### src/rtl/cic_comb.sv
// -----------------------------------------------------------------------------
// cic_comb
//
// Comb (differentiator) section of a CIC decimator. It takes the decimated
// sample/strobe stream from the rate-reduction stage and runs it through
// CIC_N cascaded comb stages. Each stage computes y[n] = x[n] - x[n-CIC_M]
// with modular two's-complement arithmetic. There is one pipeline register
// per stage, followed by a registered MSB-truncation output stage.
//
// Parameters:
//   DATA_WIDTH_INP : input and internal datapath width (matches the integrators)
//   DATA_WIDTH_OUT : output width, <= DATA_WIDTH_INP; the MSBs are kept
//   CIC_N          : number of comb stages (>= 1)
//   CIC_M          : differential delay in decimated samples (>= 1)
//
// Ports:
//   clk           : system clock, rising edge
//   reset         : asynchronous, active-high reset
//   inp_samp_data : signed decimated input sample
//   inp_samp_str  : one-cycle strobe marking a valid input sample
//   out_samp_data : signed, truncated comb output (held between strobes)
//   out_samp_str  : one-cycle strobe, CIC_N+1 clocks after the input strobe
// -----------------------------------------------------------------------------
module cic_comb #(
  parameter int DATA_WIDTH_INP = 8,
  parameter int DATA_WIDTH_OUT = 8,
  parameter int CIC_N          = 3,
  parameter int CIC_M          = 1
) (
  input  logic                      clk,
  input  logic                      reset,
  input  logic [DATA_WIDTH_INP-1:0] inp_samp_data,
  input  logic                      inp_samp_str,
  output logic [DATA_WIDTH_OUT-1:0] out_samp_data,
  output logic                      out_samp_str
);

  genvar k;

  // One generate block per comb stage. Stage k takes its sample and valid
  // from stage k-1 (or from the module inputs for the first stage).
  for (k = 0; k < CIC_N; k++) begin : g_stage
    logic [DATA_WIDTH_INP-1:0] x_in;
    logic                      v_in;
    logic [DATA_WIDTH_INP-1:0] stage_q;
    logic                      valid_q;
    logic [DATA_WIDTH_INP-1:0] dly_q [CIC_M];

    if (k == 0) begin : g_first
      assign x_in = inp_samp_data;
      assign v_in = inp_samp_str;
    end else begin : g_chain
      assign x_in = g_stage[k-1].stage_q;
      assign v_in = g_stage[k-1].valid_q;
    end

    // The delay line moves only on valid samples. Idle cycles between
    // strobes therefore do not change the difference being computed.
    // The subtraction wraps at the full datapath width. That wrap is
    // what cancels the integrator overflow, so it must not saturate.
    always_ff @(posedge clk or posedge reset) begin
      if (reset) begin
        stage_q <= '0;
        valid_q <= 1'b0;
        for (int i = 0; i < CIC_M; i++) begin
          dly_q[i] <= '0;
        end
      end else begin
        valid_q <= v_in;
        if (v_in) begin
          stage_q  <= x_in - dly_q[CIC_M-1];
          dly_q[0] <= x_in;
          for (int i = 1; i < CIC_M; i++) begin
            dly_q[i] <= dly_q[i-1];
          end
        end
      end
    end
  end

  logic [DATA_WIDTH_INP-1:0] last_data;
  logic                      last_valid;

  assign last_data  = g_stage[CIC_N-1].stage_q;
  assign last_valid = g_stage[CIC_N-1].valid_q;

  // Output register. It keeps the top DATA_WIDTH_OUT bits of the last stage
  // and simply drops the LSBs, with no rounding. The data holds between
  // strobes. The strobe follows the last stage valid on every clock, so it
  // lasts exactly one cycle per sample.
  always_ff @(posedge clk or posedge reset) begin
    if (reset) begin
      out_samp_data <= '0;
      out_samp_str  <= 1'b0;
    end else begin
      out_samp_str <= last_valid;
      if (last_valid) begin
        out_samp_data <= last_data[DATA_WIDTH_INP-1 -: DATA_WIDTH_OUT];
      end
    end
  end

endmodule

### config.mk
export PLATFORM = ihp-sg13g2
export DESIGN_NAME = cic_comb
export DESIGN_NICKNAME = d
export VERILOG_FILES = /design/src/rtl/cic_comb.sv
export SDC_FILE = /design/constraint.sdc
export NUM_CORES = 1
export LEC_CHECK = 0
export ABC_CLOCK_PERIOD_IN_PS = 4200
export BUFFER_PORTS_ARGS = -buffer_cell sg13g2_buf_4
export CORE_ASPECT_RATIO = 1.4
export CORE_MARGIN = 35
export CORE_UTILIZATION = 55
export DETAILED_ROUTE_END_ITERATION = 8
export GPL_TIMING_DRIVEN = 0
export PLACE_DENSITY = 0.76
export SYNTH_ARGS = -nofsm -noshare
export SYNTH_HDL_FRONTEND = slang
export SYNTH_SLANG_ARGS = --single-unit
### constraint.sdc
create_clock -name clk -period 4.2 [get_ports clk]
set_input_delay 0.21 -clock clk [delete_from_list [all_inputs] [get_ports clk]]
set_output_delay 0.21 -clock clk [all_outputs]
set_load 0.05 [all_outputs]
==> out/results.tsv, run 1 <==
metric	value	unit
most used cell, CP	buf_1	
drt drc	0	
HPWL Detailed	6040	µm
leak pwr	244	nW
Post-DRT Antenna Nets	0	
Buf+Inv Stages, Crit Path	6	
drt first pass iters	4	
Power, Total	2.18	mW
Routed wire per std cell	23.2	µm
# IOs	20	
setup TNS	0	ns
worst-skew pair later-pin latency	0.33	ns
status	complete, but fails checks	
Post-CTS Setup Bufs	0	
synthesized area	5530	µm²
crit end category	flip-flop	
main combinational cell family by area after synthesis	simple AND/OR/NAND/NOR gates	
Syn Area/Cell	19.2	µm²
first-pass GRT wire length	12800	µm
clock share of power	20.7	%
Setup-failing EPs final	0	
reg2reg setup slack	2.93	ns
Metal3 routed WL	3320	µm
max-fanout violation count	1	
combinational share of power	27.4	%
f_max	0.779	GHz
worst hold path type	in -> reg	
worst slew pin tran	0.388	ns
total CTS buffers	17	
Finished Cell Area	6350	µm²
core area	9580	µm²
DR vias	2162	
DR WL Metal4	182	µm
slowest CP cell	dlygate4sd3_1	
Pins Over Slew Limit	0	
final WL	8020	µm
Well Taps	0	
unrepaired setup endpoints after global routing	no	
Placed Cells	323	
Slew HR	84.5	%
clk sinks	60	
Seq cells post-synth	60	
Seq/Total Area, Yosys	53.2	%
Final Core Density	66.3	%
Ys Warns	1	
share of cells above drive strength 1	11.9	%
grt ovf	0	
Reg clk slew, reported paths	0.03	ns
number of H-tree levels	4	
Top delay family on crit path	buffers and inverters	
initial antenna violation count	0	
Critical Path AT	1.48	ns
sw frac	24.7	%
Post-Synthesis Cells	288	
syn nets	299	
VDD IR max	4.02	mV
NetSw	0.538	mW
Antenna Cells	0	
Die ar.	29200	µm²
internal power	1.64	mW
pwr/cell area	343	nW/µm²
Starting Density	57.7	%
Final min period	1.28	ns
die height	189	µm
period utilization	30.6	%
root buffer cell	buf_4	
crit path kind	in -> reg	
failing checks	fanout limit	
fin nets	354	
clock buffer depth	2	
Die Width	155	µm
# Max-Cap Violations	0	
initial drt markers	129	
vias in the first global route	2101	
# rows	30	
CTS tree	built	
simple-gate share of the synthesized area	13.6	%
Metal2 wire length	4520	µm
mux cell area share after synthesis	13.2	%
Total GRT Usage	3.95	%
GPL Wtd Cong	0.481	
pin count of the biggest net entering global routing	17	
Netlist cell types	27	
placed cell areas	5920	µm²
XOR/XNOR share of the synthesized area	9.45	%
synth-to-layout area growth	14.9	%
Vias/cell	6.27	
CP Cell Sequence	dlygate4sd3_1 -> buf_4 -> buf_1 -> buf_1 -> buf_1 -> buf_1 -> nand2_1 -> o21ai_1	
Reg power frac	51.9	%
Main synth FF type	dfrbpq_1	
CP peak stage delay	0.35	ns
crit start category	input pin	
compound-gate portion of the synthesized area	8.79	%
final hold viol count	0	
Worst Clk Skew	0.00482	ns
Port Buf Inserts	19	
Post-Layout Cell Count	345	
worst endpoint required time	4.40	ns
CP max FO	8	
==> cell families (layout without fill, tap and decap cells) <==
| kind of cell | count (synthesis) | count (layout) |
|---|---|---|
| flops | 60 | 60 |
| mux | 40 | 40 |
| compound gates | 50 | 50 |
| xor+xnor | 36 | 36 |
| simple gates | 86 | 86 |
| buf+inv | 16 | 73 |
==> final timing paths <==
kind,from,end,depth (start not counted)
min in group asynchronous,reset,out_samp_data[3],3
worst min register to register,g_stage[2].valid_q,out_samp_str,0
worst max-delay path,inp_samp_str,g_stage[0].dly_q[2],8
max in group asynchronous,reset,out_samp_data[7],5
worst max register to register,g_stage[1].dly_q[1],g_stage[1].stage_q[7],6
worst min-delay path,inp_samp_data[2],g_stage[0].dly_q[2],3
==> stage by stage <==
step	setup slack, ns	hold slack (ns)
4_1_cts	2.90	0.0477
3_3_place_gp	2.33	0.192
6_report	2.92	0.0595
3_5_place_dp	2.93	0.198
2_1_floorplan	2.73	0.191
5_1_grt	2.76	0.0454
==> repair_timing <==
action,in CTS,in global routing
endpoints found under the hold margin,1,0
resized for setup,0,0
hold buffers,1,0
==> worst register-to-register path, stage by stage, from the launching register on <==
cell and delay [ns]:
dfrbpq_1 0.18, nand2b_2 0.12, a221oi_1 0.36, nor3_2 0.11, o21ai_1 0.16, xnor2_1 0.12, mux2_1 0.11
==> registers in the layout, indices dropped and copies added, names as in the netlist <==
| signal | flops |
|---|---|
| g_stage.valid_q | 3 |
| out_samp_str | 1 |
| g_stage.stage_q | 24 |
| out_samp_data | 8 |
| g_stage.dly_q | 24 |
==> power groups by stage <==
stage | clock network [mW] | registers, mW | logic, mW
after floorplan | 0 | 1.18 | 0.418
after global placement | 0 | 1.13 | 0.578
after detailed placement | 0 | 1.14 | 0.599
after CTS | 0.463 | 1.13 | 0.604
after global routing | 0.487 | 1.15 | 0.659
final | 0.451 | 1.13 | 0.596
==> cells in the mapped netlist (3+ instances only) <==
| cell type | n | area [µm²] |
|---|---|---|
| nor2_1 | 17 | 123 |
| nor2b_1 | 18 | 163 |
| mux2_1 | 39 | 708 |
| dfrbpq_1 | 60 | 2940 |
| a221oi_1 | 4 | 58.1 |
| xor2_1 | 8 | 116 |
| nand2_1 | 15 | 109 |
| inv_1 | 9 | 49.0 |
| buf_1 | 6 | 43.5 |
| nand3_1 | 5 | 45.4 |
| nand2b_1 | 17 | 154 |
| a21oi_1 | 20 | 181 |
| o21ai_1 | 22 | 200 |
| and2_1 | 3 | 27.2 |
| xnor2_1 | 28 | 406 |
==> cells in the final DEF, fill, tap and decap left out <==
cell	n
xnor2_1	28
nor3_1	2
dfrbpq_1	60
mux2_1	39
a21oi_1	20
nand3b_1	2
mux2_2	1
nand2_1	15
a221oi_1	4
nand2b_1	17
or2_1	1
xor2_1	8
nor2_1	17
dlygate4sd3_1	1
and2_1	3
nand2b_2	1
nor4_1	2
nand3_1	5
buf_1	22
or3_2	1
buf_4	20
nor2b_1	18
a22oi_1	2
buf_2	1
o21ai_1	22
nand4_1	1
nor3_2	1
inv_1	13
a21o_1	2
buf_8	16
==> cell type report <==
cell class / instances / area [µm²]
clock buffer: 17 / 392
fill: 466 / 3230
sequential: 60 / 2940
timing repair buffer: 36 / 408
buffer: 7 / 52.6
multi-input combinational: 212 / 2490
inverter: 9 / 49.0
clock inverter: 4 / 21.8
==> metal layers <==
metal	share of wire, %	vias up	global-route usage (%)
Metal4	2.3	2	0
Metal3	41	40	6.02
Metal1	-	1149	-
Metal5	0.062	-	0
Metal2	56	971	10.2
Power figures use the tool's default switching activity.
==> run 2: changes to the inputs <==
- ABC_CLOCK_PERIOD_IN_PS: 4200 -> 1100
- CORE_UTILIZATION: 55 -> 54
- PLACE_DENSITY: 0.76 -> 0.78
- clock period: 4.2 -> 1.1 ns (I/O delays scaled with it)
==> out/results.tsv, run 2 (synthesis results as in run 1) <==
metric	value	unit	change
Die ar.	29500	µm²	was 29,200 µm²
leak pwr	239	nW	was 244 nW
drt first pass iters	4		unchanged
Finished Cell Area	6720	µm²	was 6350 µm²
worst-skew pair later-pin latency	0.33	ns	about the same
final WL	8280	µm	was 8020 µm
NetSw	2.12	mW	was 0.538 mW
max-fanout violation count	1		unchanged
largest registers	g_stage.dly_q: 24 flops, g_stage.stage_q: 24 flops, out_samp_data: 8 flops		unchanged
initial antenna violation count	0		unchanged
pwr/cell area	1260	nW/µm²	was 343 nW/µm²
Critical Path AT	1.30	ns	was 1.48 ns
VDD IR max	7.01	mV	was 4.02 mV
clock share of power	20.1	%	was 20.7%
Post-DRT Antenna Nets	0		unchanged
Starting Density	57.1	%	was 57.7%
Reg clk slew, reported paths	0.03	ns	about the same
core area	9690	µm²	was 9580 µm²
layout filler cell count	431		was 466
unrepaired setup endpoints after global routing	yes		was no
number of H-tree levels	4		unchanged
Routed wire per std cell	22.3	µm	was 23.2 µm
CP Cell Sequence	nand2b_2 -> a221oi_1 -> buf_2 -> nor3_2 -> o21ai_1 -> xnor2_1 -> mux2_1		was dlygate4sd3_1 -> buf_4 -> buf_1 -> buf_1 -> buf_1 -> buf_1 -> nand2_1 -> o21ai_1
combinational share of power	28.8	%	was 27.4%
drt drc	0		unchanged
setup TNS	0	ns	unchanged
crit start category	flip-flop		was input pin
Slew HR	90.4	%	was 84.5%
synth-to-layout area growth	21.4	%	was 14.9%
CP peak stage delay	0.19	ns	was 0.35 ns
worst slew pin tran	0.241	ns	was 0.388 ns
fin nets	380		was 354
Pins Over Slew Limit	0		unchanged
GPL Wtd Cong	0.487		was 0.481
die height	190	µm	was 189 µm
pin count of the biggest net entering global routing	17		unchanged
vias in the first global route	2201		was 2,101
CTS tree	built		unchanged
Final min period	1.09	ns	
# rows	30		unchanged
# IOs	20		unchanged
Port Buf Inserts	19		unchanged
CP max FO	4		was 8
share of cells above drive strength 1	17.8	%	was 11.9%
grt ovf	0		unchanged
DR vias	2191		was 2,162
sw frac	24.9	%	was 24.7%
slowest CP cell	dfrbpq_2		was dlygate4sd3_1
# Max-Cap Violations	0		unchanged
Vias/cell	5.91		was 6.27
final hold viol count	0		unchanged
failing checks	fanout limit		unchanged
Metal3 routed WL	3230	µm	was 3320 µm
most frequent cells in the layout	55 x dfrbpq_1, 39 x mux2_1, 38 x buf_1		was 60 x dfrbpq_1, 39 x mux2_1, 28 x xnor2_1
DR WL Metal4	221	µm	was 182 µm
initial drt markers	140		was 129
Reg power frac	51.1	%	was 51.9%
f_max	0.920	GHz	
root buffer cell	buf_4		unchanged
worst hold path type	in -> reg		unchanged
Total GRT Usage	3.93	%	was 3.95%
crit path kind	reg -> reg		was in -> reg
clock buffer depth	2		unchanged
Setup-failing EPs final	0		unchanged
crit end category	flip-flop		unchanged
placed cell areas	5930	µm²	was 5920 µm²
top sig layer	Metal4		was Metal5
first-pass GRT wire length	13200	µm	was 12,800 µm
Metal2 wire length	4830	µm	was 4520 µm
Well Taps	0		unchanged
Die Width	156	µm	was 155 µm
clk sinks	60		unchanged
Antenna Cells	0		unchanged
Power, Total	8.49	mW	was 2.18 mW
HPWL Detailed	5820	µm	was 6040 µm
commonest non-fill, non-tap cell in the layout	dfrbpq_1		unchanged
Worst Clk Skew	0.00557	ns	was 0.00482 ns
total CTS buffers	17		unchanged
worst endpoint required time	1.31	ns	was 4.40 ns
internal power	6.37	mW	was 1.64 mW
status	complete, but fails checks		unchanged
period utilization	98.9	%	
[run 2: power by group through the flow]
stage	logic, mW	registers [mW]	clock network (mW)
2_1_floorplan	1.60	4.49	0
3_3_place_gp	2.20	4.32	0
3_5_place_dp	2.28	4.35	0
4_1_cts	2.39	4.33	1.75
5_1_grt	2.69	4.41	1.84
6_report	2.44	4.34	1.71
[run 2: layout make-up]
cell class	count	area (µm²)	share of cell area, %
timing repair buffer	62	673	10.0
buffer	7	52.6	0.784
clock inverter	4	21.8	0.324
clock buffer	17	392	5.84
multi-input combinational	212	2570	38.3
sequential	60	2950	43.9
inverter	9	54.4	0.811
[run 2: path summary, 6_finish.rpt]
check	startpoint	endpoint	cells past startpoint	slack (ns)
min in group asynchronous	reset	out_samp_data[1]	4	0.19
min reg2reg	g_stage[2].valid_q	out_samp_str	0	0.21
max reg2reg	g_stage[1].dly_q[1]	g_stage[1].stage_q[7]	7	0.01
max in group asynchronous	reset	g_stage[1].dly_q[4]	6	0.33
max	g_stage[1].dly_q[1]	g_stage[1].stage_q[7]	7	0.01
min	inp_samp_str	g_stage[0].stage_q[7]	4	0.02
[run 2: worst max-delay path: cells and delay by family, from the launching register on]
kind                   cells  cell delay, ns
XOR/XNOR                   1            0.12
AND/OR/NAND/NOR            2            0.15
buffers and inverters      1            0.13
AO/OA/AOI/OAI              2            0.28
multiplexers               1            0.10
flip-flops                 1            0.19
[run 2: stage by stage]
step / setup slack (ns) / cells / hold slack, ns / utilization (%)
finish: 0.0126 / 371 / 0.0194 / 69.3
global route: -0.0661 / 371 / 0.0225 / 69.3
CTS: 0.00241 / 364 / 0.0116 / 67.9
detailed placement: -0.149 / 324 / 0.164 / 61.2
global placement: -0.126 / 307 / 0.164 / 59.9
floorplan: 0.0164 / 288 / 0.0872 / -
[run 2: routing by layer]
layer	up-vias	GRT usage (%)
Metal3	44	5.99
Metal2	946	10.1
Metal4	0	0.0298
Metal1	1201	-
Metal5	-	0
[run 2: repair_timing]
action,CTS,global route
setup buffers,10,7
pin swaps,7,19
hold endpoints to repair,11,0
gates resized for setup,4,19
hold buffers,9,0
setup endpoints to repair,10,12
cloned,0,0
